[config.mk]
export PLATFORM = asap7
export DESIGN_NAME = chacha_round_sched
export DESIGN_NICKNAME = d
export VERILOG_FILES = /design/src/rtl/chacha_round_sched.sv
export SDC_FILE = /design/constraint.sdc
export NUM_CORES = 1
export LEC_CHECK = 0
export ABC_AREA = 1
export BUFFER_PORTS_ARGS = -buffer_cell BUFx2_ASAP7_75t_R
export CAP_MARGIN = 40
export CELL_PAD_IN_SITES_DETAIL_PLACEMENT = 1
export CELL_PAD_IN_SITES_GLOBAL_PLACEMENT = 1
export CORE_MARGIN = 0.75
export CORE_UTILIZATION = 46
export CORNER = WC
export CTS_BUF_LIST = BUFx8_ASAP7_75t_R
export CTS_CLUSTER_DIAMETER = 20
export CTS_CLUSTER_SIZE = 24
export DETAILED_ROUTE_END_ITERATION = 7
export PLACE_DENSITY = 0.86
export SYNTH_ARGS = -nofsm -noshare
export SYNTH_HDL_FRONTEND = slang
export SYNTH_SLANG_ARGS = --single-unit
[constraint.sdc]
# times in ps, capacitances in fF
create_clock -name clk -period 450 [get_ports clk]
set_clock_uncertainty 20 [all_clocks]
set_input_delay 45 -clock clk [delete_from_list [all_inputs] [get_ports clk]]
set_output_delay 45 -clock clk [all_outputs]
set_load 0.5 [all_outputs]
[src/rtl/chacha_round_sched.sv]
// ChaCha round scheduler: issues column/diagonal quarter-round indices, then
// sequences the 16-word feed-forward addition and pulses done/ctr_inc.
module chacha_round_sched #(
    parameter int ROUNDS = 20
) (
    input  logic       clk,
    input  logic       rst,
    input  logic       start,
    input  logic       abort,
    input  logic       qr_ready,
    input  logic       qr_done,
    output logic       qr_valid,
    output logic [3:0] qr_a,
    output logic [3:0] qr_b,
    output logic [3:0] qr_c,
    output logic [3:0] qr_d,
    output logic [4:0] round,
    output logic       add_en,
    output logic [3:0] add_idx,
    output logic       ready,
    output logic       done,
    output logic       ctr_inc
);

    typedef enum logic [2:0] {IDLE, ISSUE, WAIT, ADD, DONE} state_t;

    localparam logic [4:0] LAST_ROUND = 5'(ROUNDS - 1);

    state_t      state_reg;
    logic [1:0]  sel_reg;
    logic [4:0]  round_reg;
    logic [15:0] idx_reg;
    logic        qr_valid_reg;
    logic        add_en_reg;
    logic [3:0]  add_idx_reg;
    logic        ready_reg;
    logic        done_reg;
    logic        ctr_inc_reg;

    // Lane k always touches words 4k..4k+3; odd (diagonal) rounds rotate
    // the column offset of lane k by k.
    function automatic logic [15:0] qr_indices(input logic [4:0] r, input logic [1:0] s);
        logic [15:0] v;
        logic [1:0]  lane;
        logic [1:0]  off;
        v = '0;
        for (int k = 0; k < 4; k++) begin
            lane = 2'(k);
            off  = r[0] ? (s + lane) : s;
            v[4*k +: 4] = {lane, off};
        end
        return v;
    endfunction

    always_ff @(posedge clk or posedge rst) begin
        if (rst) begin
            state_reg    <= IDLE;
            sel_reg      <= '0;
            round_reg    <= '0;
            idx_reg      <= '0;
            qr_valid_reg <= 1'b0;
            add_en_reg   <= 1'b0;
            add_idx_reg  <= '0;
            ready_reg    <= 1'b1;
            done_reg     <= 1'b0;
            ctr_inc_reg  <= 1'b0;
        end else begin
            done_reg    <= 1'b0;
            ctr_inc_reg <= 1'b0;
            if (abort) begin
                state_reg    <= IDLE;
                sel_reg      <= '0;
                round_reg    <= '0;
                idx_reg      <= '0;
                qr_valid_reg <= 1'b0;
                add_en_reg   <= 1'b0;
                add_idx_reg  <= '0;
                ready_reg    <= 1'b1;
            end else begin
                case (state_reg)
                    IDLE: begin
                        if (start) begin
                            state_reg    <= ISSUE;
                            sel_reg      <= '0;
                            round_reg    <= '0;
                            idx_reg      <= qr_indices(5'd0, 2'd0);
                            qr_valid_reg <= 1'b1;
                            ready_reg    <= 1'b0;
                        end
                    end
                    ISSUE: begin
                        if (qr_ready) begin
                            state_reg    <= WAIT;
                            qr_valid_reg <= 1'b0;
                        end
                    end
                    WAIT: begin
                        if (qr_done) begin
                            if (sel_reg != 2'd3) begin
                                state_reg    <= ISSUE;
                                sel_reg      <= sel_reg + 2'd1;
                                idx_reg      <= qr_indices(round_reg, sel_reg + 2'd1);
                                qr_valid_reg <= 1'b1;
                            end else if (round_reg != LAST_ROUND) begin
                                state_reg    <= ISSUE;
                                sel_reg      <= '0;
                                round_reg    <= round_reg + 5'd1;
                                idx_reg      <= qr_indices(round_reg + 5'd1, 2'd0);
                                qr_valid_reg <= 1'b1;
                            end else begin
                                state_reg   <= ADD;
                                sel_reg     <= '0;
                                round_reg   <= '0;
                                idx_reg     <= '0;
                                add_en_reg  <= 1'b1;
                                add_idx_reg <= '0;
                            end
                        end
                    end
                    ADD: begin
                        if (add_idx_reg == 4'd15) begin
                            state_reg   <= DONE;
                            add_en_reg  <= 1'b0;
                            add_idx_reg <= '0;
                            done_reg    <= 1'b1;
                            ctr_inc_reg <= 1'b1;
                        end else begin
                            add_idx_reg <= add_idx_reg + 4'd1;
                        end
                    end
                    DONE: begin
                        state_reg <= IDLE;
                        ready_reg <= 1'b1;
                    end
                    default: begin
                        state_reg <= IDLE;
                        ready_reg <= 1'b1;
                    end
                endcase
            end
        end
    end

    assign qr_valid = qr_valid_reg;
    assign qr_a     = idx_reg[3:0];
    assign qr_b     = idx_reg[7:4];
    assign qr_c     = idx_reg[11:8];
    assign qr_d     = idx_reg[15:12];
    assign round    = round_reg;
    assign add_en   = add_en_reg;
    assign add_idx  = add_idx_reg;
    assign ready    = ready_reg;
    assign done     = done_reg;
    assign ctr_inc  = ctr_inc_reg;

endmodule

==> results of run 1 <==
report_power, final:
| part | switching (mW) | internal, mW | total, mW |
|---|---|---|---|
| logic | 0.0720 | 0.0469 | 0.119 |
| registers | 0.00934 | 0.0471 | 0.0565 |
| clock network | 0.0154 | 0.0181 | 0.0335 |
cells in the mapped netlist, drive strengths merged:
cell and instances:
AND3 5, BUF 14, AND2 4, AOI211 1, OR2 2, AOI21 8, XNOR2 1, NAND3 9
OAI22 4, OR3 2, NOR2 23, TIELO 1, NAND2 22, AO31 1, XOR2 5, AO21 4
NOR3 1, DFFASRHQN 23, TIEHI 1, INV 36, OAI21 20
layout by cell type, fill, tap and decap left out, types with 3 or more instances in the layout:
master and n:
NOR2x1 19, BUFx8 3, DFFASRHQNx1 23, OAI21x1 20, NAND3x1 5, TIEHIx1 23, TIELOx1 4, NAND2x2 5
AO21x1 4, NOR2x2 4, OAI22x1 4, AND2x2 4, NAND3x2 4, AOI21x1 8, INVx2 6, NAND2x1 17
BUFx2 40, INVx1 29, XOR2x2 5, AND3x1 5
logic make-up (layout without fill, tap and decap cells):
logic type                count (synthesis)  count (layout)  synth area share (%)
and+or+nand+nor                          68              68                  30.8
buffers and inverters                    50              81                  11.8
AOI/OAI and AO/OA                        38              38                  18.4
DFF                                      23              23                  34.8
xor gates and xnor gates                  6               6                  3.84
other                                     2              27                 0.349
cell type report:
class,instances,share of cell area (%)
Sequential cell,23,28.9
Multi-Input combinational cell,112,44.1
Timing Repair Buffer,41,9.97
Tap cell,54,5.23
Clock inverter,1,0.145
Inverter,36,5.91
Clock buffer,3,1.74
Tie cell,27,3.92
critical path, stage by stage, from the launching register on:
cell and delay (ps):
DFFASRHQNx1 123, NAND2x2 51, AND2x2 41, INVx1 19, NAND3x2 45, BUFx3 57
NAND2x1 24, OAI21x1 14
stage by stage:
stage / power (mW) / setup slack (ps) / util, %
floorplan: 0.158 / 44.7 / -
global placement: 0.176 / 29.7 / 55.1
detailed placement: 0.177 / 24.8 / 55.1
CTS: 0.211 / 23.8 / 56.3
global route: 0.219 / 7.40 / 56.3
finish: 0.209 / 24.7 / 56.3
worst paths after layout:
path / start / to / slack, ps
setup reg to reg: state_reg[2] / idx_reg[5] / 25
hold / removal: start / ready / 8
max in group asynchronous: rst / idx_reg[1] / 266
setup / recovery: state_reg[2] / idx_reg[5] / 25
hold reg to reg: idx_reg[14] / idx_reg[14] / 63
min in group asynchronous: rst / add_idx[3] / 19
per-layer routing:
layer / up-vias / global-route usage (%)
M7: - / 0
M6: 0 / 0
M5: 0 / 2.16
M4: 19 / 2.17
M3: 73 / 16.8
M2: 916 / 16.4
M1: 651 / -
what timing repair did:
item,4_1_cts,5_1_grt
hold endpoints to repair,8,0
setup buffers,0,0
hold buffers,1,0
==> impl_metrics.tcl, run 1 <==
set metrics [dict create \
    cp_max_fo 8 \
    drt-pass1-iter-count 2 \
    grt_max_degree 15 \
    drive_gt1_share_pct 32.1 \
    ctsHtreeMaxLevel 1 \
    tightest_slew_ps 143 \
    syn-cell-area_um2 25.1 \
    p_per_area_nw_per_um2 6950 \
    rsz0062_at_grt "no" \
    final_cells 297 \
    period_minus_slack_ps 425 \
    max_freq_mhz 2350 \
    min_path_cells 3 \
    port_buffers 31 \
    ant_nets 0 \
    antenna_cells 0 \
    m2_length_um 172 \
    start_kind "flip-flop" \
    wl_m3_um 243 \
    postSynthAreaPerCell_um2 0.134 \
    worst_setup_path_end_kind "flip-flop" \
    p_leak_nw 319 \
    vias_per_cell 5.59 \
    nets 250 \
    die_y_um 8.88 \
    cts_buffer_depth 2 \
    synth_cell_type_count 28 \
    synth.yosys.seq_area_share_pct 34.8 \
    clk_latency_ps 65 \
    gp_congestion 0.534 \
    cts_tree "done" \
    place_hpwl_um 390 \
    ys_top_cells_by_area "DFFASRHQNx1 (35%), OAI21x1 (9.3%), NOR2x1 (6.6%)" \
    ios 36 \
    outcome "finished clean" \
    regArea_um2 8.72 \
    ys_seq_elements 23 \
    irDropWorstVdd_mv 2.17 \
    required_ps 465 \
    fp.coreArea_um2 53.5 \
    initial_utilization_pct 46.8 \
    cts_made_buffers 3 \
    wl_m4_um 32 \
    root_buffer "BUFx8" \
    dp.cells 292 \
    highest_layer "M5" \
    path_class "reg -> reg" \
    grt_pass1_vias 1711 \
    fp.dieArea_um2 78.9 \
    cts_resized 0 \
    setup_viol 0 \
    syn2layout_area_growth_pct 20.2 \
    totalWireLength_um 462 \
    slew_viol_final 0 \
    final_area_um2 30.1 \
    dpl-instance-area_um2 29.5 \
    fillers 415 \
    cts.sinks 23 \
    drc 0 \
    first_iter_violations 25 \
    grt_pass1_wl_um 764 \
    hold_path_class "in -> reg" \
    arrival_ps 441 \
    fin_tns_setup_ps 0 \
    grt_usage_pct 7.78 \
    worst_hold_slack_ps 8.00 \
    yosysWarnings 1 \
    clk_pin_slew_worst_paths_ps 25 \
    post_drt_wl_per_cell_um 1.56 \
    max_cap_viol_count 0 \
    rr_worst_depth 7 \
    vias 1659 \
    fin_crit_sh_pct 94.5 \
    relSlewSlack_pct 55.3 \
    synth_top_area_share_pct 34.8 \
    rows 27 \
    synth.largest_area_cell "DFFASRHQNx1" \
    synth_cells 187 \
    hold_violations 0 \
    die_x_um 8.88 \
    largest_reg_flops 6 \
    multi_input_area_um2 13.3 \
    grt.overflow.total 0 \
]
(Power assumes the default switching activity.)
==> run 2: changes to the inputs <==
Clock period 450 ps to 433 ps, I/O delays scaled along.
==> run 2 against run 1 <==
The run now ends with negative hold slack unresolved. Register-to-register slack is essentially flat. Cell count unchanged. Largest cell class unchanged. Flip-flop and latch count unchanged. Non-clock buffer count stayed put. Critical endpoint is now round[3]. Via count is 2.1% lower. Routed wire length fell by 1.5%. Sequential share of layout area down 0.070 points. Critical path type unchanged. Largest power group unchanged. Sequential power up 3.7%.
==> impl_metrics.tcl, run 2 (synthesized netlist as in run 1, its figures left out) <==
set metrics [dict create \
    r2r-start "state_reg[2]" \
    fin_crit_sh_pct 94.2 \
    cts_made_buffers 3 \
    die_y_um 8.88 \
    grt_pass1_vias 1669 \
    grt.overflow.total 0 \
    hold_path_class "in -> async" \
    cts_tree "done" \
    mostFrequentLayoutCells "BUFx2 (39), INVx1 (29), DFFASRHQNx1 (23), TIEHIx1 (23), OAI21x1 (20)" \
    hold_violations 10 \
    first_iter_violations 15 \
    syn2layout_area_growth_pct 20.5 \
    path_class "reg -> reg" \
    ios 36 \
    period_minus_slack_ps 408 \
    vias_per_cell 5.47 \
    rr_worst_depth 7 \
    cts.sinks 23 \
    ctsHoldBuffers 0 \
    rows 27 \
    grt_pass1_wl_um 758 \
    tightest_slew_ps 166 \
    drc 0 \
    setup_viol 0 \
    seqPwrFrac_pct 26.6 \
    root_buffer "BUFx8" \
    post_drt_wl_per_cell_um 1.53 \
    layout_commonest_cell "BUFx2" \
    totalWireLength_um 455 \
    cts_buffer_depth 2 \
    r2r_slack_ps 25 \
    p_leak_nw 322 \
    switchingPower_uw 102 \
    worst_setup_path_end_kind "flip-flop" \
    rr_endpoint "round[3]" \
    swShare_pct 46.1 \
    ctsHtreeMaxLevel 1 \
    power_frac_clock_pct 15.8 \
    violations "negative hold slack" \
    required_ps 449 \
    grt_max_degree 14 \
    antenna_cells 0 \
    p_int_uw 118 \
    gp_congestion 0.539 \
    max_freq_mhz 2450 \
    cts_setup_buffers 0 \
    cp_max_fo 5 \
    largest_reg_flops 6 \
    fp.coreArea_um2 53.5 \
    comb_power_share_pct 57.5 \
    irDropWorstVdd_mv 2.07 \
    start_kind "flip-flop" \
    drive_gt1_share_pct 32.1 \
    total_power_uw 220 \
    clk_pin_slew_worst_paths_ps 25 \
    rsz0062_at_grt "no" \
    max_cap_viol_count 0 \
    die_x_um 8.88 \
    cts_resized 0 \
    relSlewSlack_pct 48.2 \
    port_buffers 31 \
    clk_latency_ps 65 \
    p_per_area_nw_per_um2 7290 \
    place_hpwl_um 377 \
    crit_path_start "state_reg[2]" \
    slew_viol_final 0 \
    arrival_ps 424 \
    fp.dieArea_um2 78.9 \
    outcome "finished with violations" \
    worst_hold_slack_ps -3.52 \
    ant_nets 0 \
    vias 1624 \
    drt-pass1-iter-count 2 \
    fillers 412 \
    nets 250 \
    initial_utilization_pct 46.8 \
    fin_tns_setup_ps 0 \
    grt_usage_pct 7.58 \
]
==> run 2: how the worst max path moves through the flow <==
stage | endpoint | slack, ps | cells after the start
finish | round[3] | 25 | 7
global route | round[4] | 10 | 7
CTS | round[4] | 21 | 7
detailed placement | round[4] | 23 | 7
global placement | sel_reg[0] | 31 | 7
floorplan | round[4] | 28 | 7
==> run 2: critical path, cell delays in order, from the launching register on <==
cell and delay [ps]:
DFFASRHQNx1 125, NAND2x2 53, NOR2x2 32, NAND2x2 40, NAND3x2 25, INVx2 30, NAND2x2 30, OAI21x1 22
==> run 2: power groups by stage <==
stage	clock (mW)	sequential [mW]	combinational, mW
after floorplan	0	0.0581	0.107
after global placement	0	0.0594	0.126
after detailed placement	0	0.0596	0.127
after CTS	0.0351	0.0588	0.128
after global routing	0.0364	0.0595	0.134
final	0.0349	0.0586	0.127
==> run 2: per-layer routing <==
metal	part of all wire [%]	vias up	track usage, %	routed length [µm]
M1	-	650	-	-
M2	37	888	16.3	168
M3	53	68	16.4	241
M4	7.0	18	2.01	32
M5	2.9	0	2.00	13
M6	0	0	0	0
M7	0	-	0	0
==> run 2: per-stage QoR <==
stage | hold slack [ps] | utilization, % | instance area, µm² | std cells | setup WS [ps]
finish | -3.52 | 56.4 | 30.2 | 297 | 25.1
global route | 4.35 | 56.4 | 30.2 | 297 | 10.0
CTS | 1.36 | 56.4 | 30.2 | 297 | 21.4
detailed placement | 63.3 | 55.3 | 29.6 | 293 | 23.1
global placement | 64.0 | 55.3 | 29.6 | 293 | 31.5
floorplan | 51.8 | - | 26.2 | 212 | 27.7
==> run 2: cell type report <==
class / instances / area (µm²) / area share [%]
inverters: 36 / 1.78 / 5.89
clock inverters: 1 / 0.0437 / 0.145
repair buffers: 41 / 3.08 / 10.2
clock buffers: 3 / 0.525 / 1.74
well taps: 54 / 1.57 / 5.21
tie cells: 27 / 1.18 / 3.91
flip-flops and latches: 23 / 8.72 / 28.9
multi-input cells: 112 / 13.3 / 44.0
==> run 3: changes to the inputs <==
Settings changed: ABC_AREA 1 to default, CORE_UTILIZATION 46 to 47, PLACE_DENSITY 0.86 to 0.9.
Clock period 433 ps to 470 ps, I/O delays scaled along.
==> run 3 against run 2 <==
The run now ends clean. Critical path depth shrank 2. Flip-flop and latch count is the same. Routed wire length shrank 4.2%. Die area shrank 14%. Utilization grew 2.3 points. Critical endpoint is now idx_reg[5]. Largest cell class unchanged.
==> impl_metrics.tcl, run 3 <==
set metrics [dict create \
    place_hpwl_um 359 \
    initial_utilization_pct 49.4 \
    crit_path_max_incr_delay_ps 131 \
    synth_top_area_share_pct 40.7 \
    totalWireLength_um 436 \
    use_m2_pct 16.7 \
    first_iter_violations 12 \
    cp_common_cell "AO21x1" \
    drive_gt1_share_pct 32.2 \
    cts.sinks 23 \
    ant_nets 0 \
    grt_pass1_wl_um 735 \
    fin_ws_ps 42.3 \
    vias_per_cell 6.25 \
    worstPathCellList "AND2x2, AO21x1, AO21x2, OA211x2, AO21x1" \
    tightest_slew_ps 162 \
    synth_cell_type_count 34 \
    fp.dieArea_um2 68.1 \
    fin_tns_setup_ps 0 \
    ys_top_cells_by_area "DFFASRHQNx1 (41%), AND3x1 (6.5%), AO21x1 (6.1%)" \
    p_leak_nw 273 \
    gp_congestion 0.498 \
    period_minus_slack_ps 428 \
    fin_crit_sh_pct 91.0 \
    final_area_um2 25.5 \
    globalRoutem4Util_pct 1.85 \
    grtUsagem3_pct 19.4 \
    pre_cts_slack_ps 43.4 \
    layout_commonest_cell "BUFx2" \
    setup_viol 0 \
    vias 1620 \
    top_usage_layer "M3" \
    max_freq_mhz 2340 \
    largest_reg_flops 6 \
    grt_pass1_vias 1602 \
    ys_seq_elements 23 \
    rsz0062_at_grt "no" \
    synth.yosys.seq_area_share_pct 40.7 \
    post_drt_wl_per_cell_um 1.68 \
    cp_max_fo 7 \
    cts_setup_buffers 0 \
    root_buffer "BUFx8" \
    path_class "reg -> reg" \
    synthTopCellsByCount "INVx1 (25), DFFASRHQNx1 (23), AND3x1 (16)" \
    die_y_um 8.25 \
    wl_m3_um 233 \
    slew_viol_final 0 \
    cts_made_buffers 3 \
    fillers 317 \
    ios 36 \
    async_flop_share_pct 100 \
    m2_length_um 149 \
    grt_usage_pct 8.47 \
    yosysWarnings 1 \
    cts_tree "done" \
    total_power_uw 147 \
    synth.most_common_cell "INVx1" \
    worst_hold_slack_ps 0.615 \
    cpMaxStageDelayCell "DFFASRHQNx1" \
    drc 0 \
    p_per_area_nw_per_um2 5790 \
    arrival_ps 465 \
    grt_max_degree 13 \
    max_cap_viol_count 0 \
    dpl-instance-area_um2 24.8 \
    synth-main-ff-cell "DFFASRHQNx1" \
    irDropWorstVdd_mv 1.48 \
    die_x_um 8.25 \
    hold_path_class "in -> async" \
    clk_pin_slew_worst_paths_ps 23 \
    required_ps 508 \
    syn-cell-area_um2 21.4 \
    cts_buffer_depth 2 \
    relSlewSlack_pct 49.5 \
    antenna_cells 0 \
    grt.overflow.total 0 \
    outcome "finished clean" \
    clk_latency_ps 63 \
    nets 218 \
    syn2layout_area_growth_pct 18.8 \
    worst_setup_path_end_kind "flip-flop" \
    postSynthAreaPerCell_um2 0.128 \
    port_buffers 31 \
    mostFrequentLayoutCells "BUFx2 (35), INVx1 (26), DFFASRHQNx1 (23), TIEHIx1 (23), AND3x1 (16)" \
    drt-pass1-iter-count 3 \
    synth.largest_area_cell "DFFASRHQNx1" \
    cts_resized 0 \
    fp.coreArea_um2 43.4 \
    wl_m4_um 36 \
    synth_cells 167 \
    start_kind "flip-flop" \
    hold_violations 0 \
    rows 24 \
    ctsHtreeMaxLevel 1 \
]
[run 3: cell types whose count changed after synthesis, sizes merged, moves of 5 or more]
cell,delta
AND3,+11
AO21,+14
AO32,+5
BUF,+6
INV,-9
NAND2,-13
NAND3,-9
NOR2,-19
OAI21,-17
XOR2,-5
[run 3: through the flow]
| step | std cells | util (%) |
|---|---|---|
| after floorplan | 192 | - |
| after global placement | 254 | 57.2 |
| after detailed placement | 254 | 57.2 |
| after CTS | 259 | 58.7 |
| after global routing | 259 | 58.7 |
| final | 259 | 58.7 |
[run 3: cell families (layout without fill, tap and decap cells)]
kind of cell	Yosys count	after routing	share of synthesized area [%]
buf+inv	47	66	13.1
compound gates	41	41	20.8
flops	23	23	40.7
other cells	2	27	0.408
xor+xnor	3	3	2.31
simple gates	51	51	22.7
[run 3: final cells by class]
type / instances / area [µm²] / area share, %
well taps: 48 / 1.40 / 5.50
multi-input cells: 95 / 9.83 / 38.6
inverters: 27 / 1.21 / 4.75
clock buffers: 3 / 0.525 / 2.06
clock inverters: 1 / 0.0437 / 0.172
tie cells: 27 / 1.18 / 4.64
flip-flops and latches: 23 / 8.72 / 34.2
repair buffers: 35 / 2.55 / 10.0
[run 3: worst paths after layout]
check	to	slack, ps	cells past startpoint	startpoint
worst max-delay path	idx_reg[5]	42	5	state_reg[1]
worst min-delay path	idx_reg[13]	0.6	2	rst
worst max register to register	idx_reg[5]	42	5	state_reg[1]
worst min register to register	idx_reg[13]	64	1	idx_reg[13]
max in group asynchronous	add_idx[0]	303	3	rst
min in group clk	qr_valid	4	2	abort
[run 3: what timing repair did]
item / 4_1_cts / 5_1_grt
setup endpoints to repair: 0 / 0
hold buffers: 1 / 0
endpoints found under the hold margin: 1 / 0
[run 3: critical path: cells and delay by family, from the launching register on]
| family | cells | cell delay [ps] |
|---|---|---|
| DFF | 1 | 131 |
| and+or+nand+nor | 1 | 61 |
| AOI/OAI and AO/OA | 4 | 209 |
[run 3: power by group]
group          internal (mW)  switching (mW)  total [mW]
logic                 0.0332          0.0354      0.0688
clock network         0.0173          0.0133      0.0306
registers             0.0399         0.00789      0.0478
total                 0.0905          0.0566       0.147
[run 3: layer usage]
metal | vias up | share of wire (%)
M1 | 607 | -
M2 | 892 | 34
M3 | 98 | 53
M4 | 23 | 8.3
M5 | 0 | 3.4
M6 | 0 | 0
M7 | - | 0
